## src/rtl/packet_merge.sv

```systemverilog
// rtl/packet_merge.sv - two-input AXI-Stream packet merger with packet-granular round-robin
// Each input lands in a small fall-through FIFO; the FSM picks one FIFO per packet.

module packet_merge_fifo #(
  parameter int WIDTH      = 8,
  parameter int DEPTH_BITS = 2
) (
  input  logic             clk,
  input  logic             rst_n,
  input  logic             wr_en,
  input  logic [WIDTH-1:0] wr_data,
  input  logic             rd_en,
  output logic [WIDTH-1:0] rd_data,
  output logic             empty,
  output logic             nearly_full
);
  localparam int DEPTH = 1 << DEPTH_BITS;

  logic [WIDTH-1:0]      mem [DEPTH];
  logic [DEPTH_BITS-1:0] wr_ptr;
  logic [DEPTH_BITS-1:0] rd_ptr;
  logic [DEPTH_BITS:0]   count;

  always_ff @(posedge clk) begin
    if (wr_en) mem[wr_ptr] <= wr_data;
  end

  always_ff @(posedge clk or negedge rst_n) begin
    if (!rst_n) begin
      wr_ptr <= '0;
      rd_ptr <= '0;
      count  <= '0;
    end else begin
      if (wr_en) wr_ptr <= wr_ptr + DEPTH_BITS'(1);
      if (rd_en) rd_ptr <= rd_ptr + DEPTH_BITS'(1);
      case ({wr_en, rd_en})
        2'b10:   count <= count + (DEPTH_BITS+1)'(1);
        2'b01:   count <= count - (DEPTH_BITS+1)'(1);
        default: count <= count;
      endcase
    end
  end

  // Nearly full leaves one slot spare, so ready can be a plain decode of count.
  assign rd_data     = mem[rd_ptr];
  assign empty       = (count == '0);
  assign nearly_full = (count >= (DEPTH_BITS+1)'(DEPTH - 1));
endmodule

module packet_merge #(
  parameter int C_M_AXIS_DATA_WIDTH  = 256,
  parameter int C_S_AXIS_DATA_WIDTH  = 256,
  parameter int C_M_AXIS_TUSER_WIDTH = 128,
  parameter int C_S_AXIS_TUSER_WIDTH = 128,
  parameter int FIFO_DEPTH_BITS      = 2
) (
  input  logic                                axi_aclk,
  input  logic                                axi_aresetn,
  input  logic [C_S_AXIS_DATA_WIDTH-1:0]      s_axis_tdata_0,
  input  logic [C_S_AXIS_DATA_WIDTH/8-1:0]    s_axis_tstrb_0,
  input  logic [C_S_AXIS_TUSER_WIDTH-1:0]     s_axis_tuser_0,
  input  logic                                s_axis_tvalid_0,
  output logic                                s_axis_tready_0,
  input  logic                                s_axis_tlast_0,
  input  logic [C_S_AXIS_DATA_WIDTH-1:0]      s_axis_tdata_1,
  input  logic [C_S_AXIS_DATA_WIDTH/8-1:0]    s_axis_tstrb_1,
  input  logic [C_S_AXIS_TUSER_WIDTH-1:0]     s_axis_tuser_1,
  input  logic                                s_axis_tvalid_1,
  output logic                                s_axis_tready_1,
  input  logic                                s_axis_tlast_1,
  output logic [C_M_AXIS_DATA_WIDTH-1:0]      m_axis_tdata,
  output logic [C_M_AXIS_DATA_WIDTH/8-1:0]    m_axis_tstrb,
  output logic [C_M_AXIS_TUSER_WIDTH-1:0]     m_axis_tuser,
  output logic                                m_axis_tvalid,
  input  logic                                m_axis_tready,
  output logic                                m_axis_tlast,
  output logic [31:0]                         pkt_cnt_0,
  output logic [31:0]                         pkt_cnt_1
);
  localparam int W = C_M_AXIS_DATA_WIDTH + C_M_AXIS_DATA_WIDTH/8 + C_M_AXIS_TUSER_WIDTH + 1;

  typedef enum logic {ARB, XFER} state_t;

  state_t      state;
  logic        last_grant;
  logic        cur_sel;
  logic [31:0] cnt_0;
  logic [31:0] cnt_1;

  logic [1:0]   fifo_empty;
  logic [1:0]   fifo_nf;
  logic [W-1:0] head_0;
  logic [W-1:0] head_1;
  logic         wr_en_0;
  logic         wr_en_1;
  logic         pop;
  logic         pref;

  assign s_axis_tready_0 = !fifo_nf[0];
  assign s_axis_tready_1 = !fifo_nf[1];
  assign wr_en_0 = s_axis_tvalid_0 && s_axis_tready_0;
  assign wr_en_1 = s_axis_tvalid_1 && s_axis_tready_1;

  packet_merge_fifo #(.WIDTH(W), .DEPTH_BITS(FIFO_DEPTH_BITS)) u_fifo_0 (
    .clk         (axi_aclk),
    .rst_n       (axi_aresetn),
    .wr_en       (wr_en_0),
    .wr_data     ({s_axis_tlast_0, s_axis_tuser_0, s_axis_tstrb_0, s_axis_tdata_0}),
    .rd_en       (pop && !cur_sel),
    .rd_data     (head_0),
    .empty       (fifo_empty[0]),
    .nearly_full (fifo_nf[0])
  );

  packet_merge_fifo #(.WIDTH(W), .DEPTH_BITS(FIFO_DEPTH_BITS)) u_fifo_1 (
    .clk         (axi_aclk),
    .rst_n       (axi_aresetn),
    .wr_en       (wr_en_1),
    .wr_data     ({s_axis_tlast_1, s_axis_tuser_1, s_axis_tstrb_1, s_axis_tdata_1}),
    .rd_en       (pop && cur_sel),
    .rd_data     (head_1),
    .empty       (fifo_empty[1]),
    .nearly_full (fifo_nf[1])
  );

  assign {m_axis_tlast, m_axis_tuser, m_axis_tstrb, m_axis_tdata} = cur_sel ? head_1 : head_0;
  assign m_axis_tvalid = (state == XFER) && !fifo_empty[cur_sel];
  assign pop           = m_axis_tvalid && m_axis_tready;
  assign pref          = ~last_grant;
  assign pkt_cnt_0     = cnt_0;
  assign pkt_cnt_1     = cnt_1;

  // cur_sel only changes in ARB, so a packet is never interleaved even if its FIFO underruns.
  always_ff @(posedge axi_aclk or negedge axi_aresetn) begin
    if (!axi_aresetn) begin
      state      <= ARB;
      last_grant <= 1'b1;
      cur_sel    <= 1'b0;
      cnt_0      <= '0;
      cnt_1      <= '0;
    end else begin
      case (state)
        ARB: begin
          if (!fifo_empty[pref]) begin
            cur_sel <= pref;
            state   <= XFER;
          end else if (!fifo_empty[last_grant]) begin
            cur_sel <= last_grant;
            state   <= XFER;
          end
        end
        XFER: begin
          if (pop && m_axis_tlast) begin
            last_grant <= cur_sel;
            state      <= ARB;
            if (cur_sel) cnt_1 <= cnt_1 + 32'd1;
            else         cnt_0 <= cnt_0 + 32'd1;
          end
        end
        default: state <= ARB;
      endcase
    end
  end
endmodule
```

## config.mk

```make
export PLATFORM = ihp-sg13g2
export DESIGN_NAME = packet_merge
export DESIGN_NICKNAME = d
export VERILOG_FILES = /design/src/rtl/packet_merge.sv
export SDC_FILE = /design/constraint.sdc
export NUM_CORES = 2
export LEC_CHECK = 0
export BUFFER_PORTS_ARGS = -buffer_cell sg13g2_buf_2
export CORE_MARGIN = 20
export CORE_UTILIZATION = 41
export CTS_CLUSTER_SIZE = 6
export DETAILED_ROUTE_END_ITERATION = 10
export HOLD_SLACK_MARGIN = 0.03
export PLACE_DENSITY_LB_ADDON = 0.2
export SLEW_MARGIN = 20
export SYNTH_ARGS = -nofsm -noshare
export SYNTH_HDL_FRONTEND = slang
export SYNTH_HIERARCHICAL = 1
export SYNTH_SLANG_ARGS = --single-unit
```

## constraint.sdc

```tcl
create_clock -name axi_aclk -period 1.87 [get_ports axi_aclk]
set_input_delay 0.0935 -clock axi_aclk [delete_from_list [all_inputs] [get_ports axi_aclk]]
set_output_delay 0.0935 -clock axi_aclk [all_outputs]
set_load 0.02 [all_outputs]
```

==> summary.txt <==
synth top area cells - dfrbpq_1 59%, mux2_1 24%, mux4_1 11%, buf_8 2.2%, buf_16 1.2%
DR top layer - Metal5
die area - 760,000 um^2
Leakage - 22,500 nW
Logic pwr share - 0.323
area grow syn2layout - 38.7%
initial drt markers - 4,157
area leader, netlist - dfrbpq_1
sequential share of the synthesized area - 0.590
Metal3 WL - 305 mm
Clock Path Buffers - 5
gr ovfl total - 0
CTS tree - built
# setup viols final - 194
share of cells above drive strength 1 - 0.186
1st-pass router iterations - 5
max-fanout violation count - 4
Synth Cell Area - 284,000 um^2
final worst-path setup slack - -0.113 ns
Syn Area/Cell - 31.7 um^2
Skew-Pair Late Insertion Delay - 0.59 ns
CTS Sinks - 3,417
status - finished, violations left
die height - 872 um
Max-Cap Viols - 0
DRC Markers - 0
ANT nets after route - 0
fin crit share - 1.06
pin count of the biggest net entering global routing - 17
fin crit period - 1.98 ns
DP HPWL - 531 mm
largest fanout on the critical path - 4
final hold violation count - 0
first-pass GRT wire length - 964 mm
I/O pin count - 1,323
Clk pwr share - 0.244
GP Congestion - 0.576
core footprint - 688,000 um^2
RSZ-0062 raised after global routing - true
Metal4 wire len - 11.3 mm
routed vias - 97.1k
Metal2 Wirelength - 365 mm
initial antenna violation count - 117
Clk pin slew, worst setup/hold paths - 0.02 ns
H-tree Lvls - 7
n_taps - 0
post-layout util - 0.572
crit end category - output pin
# rows - 219
Nets - 17.5k
total power - 372 mW
Max rail drop VDD - 55.5 mV
cts bufs inserted - 767
commonest non-fill, non-tap cell in the layout - mux2_1
CP Data Required Time - 1.78 ns
Relative slew margins - 0.781
buffers added on ports - 1,322
synthesis-stage register bit count - 3,417
failing checks - max-fanout violations, negative setup slack
gr usage total - 0.112
post-synth cell types - 35
commonest cells after routing, fill and taps aside - 3,609 x mux2_1, 3,412 x dfrbpq_1, 3,336 x tiehi
Max Fclk - 504 MHz
vias per cell - 5.80
net load switching power - 87.4 mW
Arr. time, crit path - 1.89 ns
vias in the first global route - 109k
kind of critical path - flop to output pin
Worst-Margin Slew - 0.550 ns
Clock Tree Root - buf_16
Reg power frac - 0.433
Int Power - 285 mW
Synth top area share - 0.590
post-synthesis cell count - 8,951
Initial Utilization - 0.412
P per Cell Area - 945 nW/um^2
drt wl/cell - 40.8 um
Top FF cell, synth - dfrbpq_1
Ys Warns - 5
sw frac - 0.235
Die W - 872 um
Slew Limit Fails - 0
WHS - 0.213 ns
final wirelength - 682 mm
worst min path class - primary input to flop
final setup skew - 0.0664 ns
Worst Setup Start Kind - flop
==> stage by stage <==
| step | instances | setup TNS [ns] | setup WS, ns | cell area, um^2 |
|---|---|---|---|---|
| final | 16700 | -7.62 | -0.113 | 394000 |
| after global routing | 16700 | -212.47 | -0.505 | 393000 |
| after CTS | 16700 | -148.80 | -0.478 | 389000 |
| after detailed placement | 14100 | -65.04 | -0.400 | 320000 |
| after global placement | 14100 | -87.17 | -0.265 | 320000 |
| after floorplan | 12300 | 0 | 0.362 | 308000 |
==> timing repair <==
item | 4_1_cts | 5_1_grt
endpoints found under the hold margin | 3418 | 31
setup endpoints to repair | 1067 | 1337
setup buffers | 63 | 64
gates resized for setup | 459 | 448
hold buffers | 1640 | 13
==> critical path, stage by stage, from the launching register on <==
cell and delay [ns]:
dfrbpq_2 0.21, buf_16 0.09, buf_16 0.07, buf_16 0.08
buf_8 0.07, buf_16 0.07, buf_8 0.07, buf_8 0.06
buf_16 0.07, mux4_1 0.22, mux2_2 0.20, buf_8 0.11
==> sequential cells by signal, indices dropped and copies added, names as in the netlist <==
| name | cells |
|---|---|
| u_fifo_0/mem | 1668 |
| u_fifo_0/wr_ptr | 2 |
| state | 1 |
| u_fifo_1/wr_ptr | 2 |
| pkt_cnt_1 | 32 |
| cur_sel | 1 |
| u_fifo_1/count | 3 |
| u_fifo_0/rd_ptr | 2 |
| pkt_cnt_0 | 32 |
| last_grant | 1 |
| u_fifo_1/rd_ptr | 2 |
| u_fifo_1/mem | 1668 |
| u_fifo_0/count | 3 |
==> area by class of cell <==
cell class,count,area (um^2)
Tie cell,3336,24200
Clock buffer,826,37400
Inverter,24,132
Multi-Input combinational cell,4837,103000
Antenna cell,11,59.9
Fill cell,32300,295000
Timing Repair Buffer,4283,61100
Sequential cell,3417,167000
==> synthesized netlist by cell type, types with 7 or more instances <==
cell type	n
inv_1	23
buf_8	261
nor3_2	7
buf_16	73
nor3_1	14
mux4_1	834
xor2_1	44
and4_1	14
nand2_1	24
buf_1	80
nand3_1	13
mux2_1	3753
nand4_1	16
nor2_1	10
and2_1	12
nor4_2	9
xnor2_1	35
buf_2	95
nor4_1	20
buf_4	162
nor2b_1	9
dfrbpq_1	3417
==> cells by family (layout without fill, tap and decap cells) <==
group / Yosys count / in the layout / share of synthesized area
AOI/OAI and AO/OA: 8 / 8 / 0.000306
xor gates and xnor gates: 79 / 79 / 0.00404
buffers and inverters: 695 / 5133 / 0.0472
DFF: 3417 / 3417 / 0.590
muxes: 4587 / 4587 / 0.352
other: 2 / 3347 / 0.0000512
and+or+nand+nor: 163 / 163 / 0.00620
==> power groups by stage <==
stage	sequential, mW	combinational (mW)	clock (mW)
2_1_floorplan	156	74.2	0
3_3_place_gp	160	104	0
3_5_place_dp	162	105	0
4_1_cts	161	114	91.2
5_1_grt	164	127	94.4
6_report	161	120	90.8
==> routing by layer <==
metal | up-vias | global-route usage
Metal5 | - | 0
Metal4 | 142 | 0.00191
Metal3 | 1265 | 0.184
Metal2 | 46000 | 0.268
Metal1 | 49700 | -
==> worst paths after layout <==
path	from	endpoint	slack, ns	cells after the start
worst min-delay path	s_axis_tdata_0[108]	u_fifo_0/mem[3][108]	0.21	3
min in group asynchronous	axi_aresetn	pkt_cnt_0[26]	0.30	3
max in group asynchronous	axi_aresetn	pkt_cnt_0[9]	1.06	5
worst max-delay path	u_fifo_1/rd_ptr[0]	m_axis_tdata[63]	-0.11	11
worst max register to register	u_fifo_0/rd_ptr[0]	pkt_cnt_0[27]	-0.10	10
worst min register to register	pkt_cnt_0[31]	pkt_cnt_0[31]	0.28	1
Power figures use the tool's default switching activity.
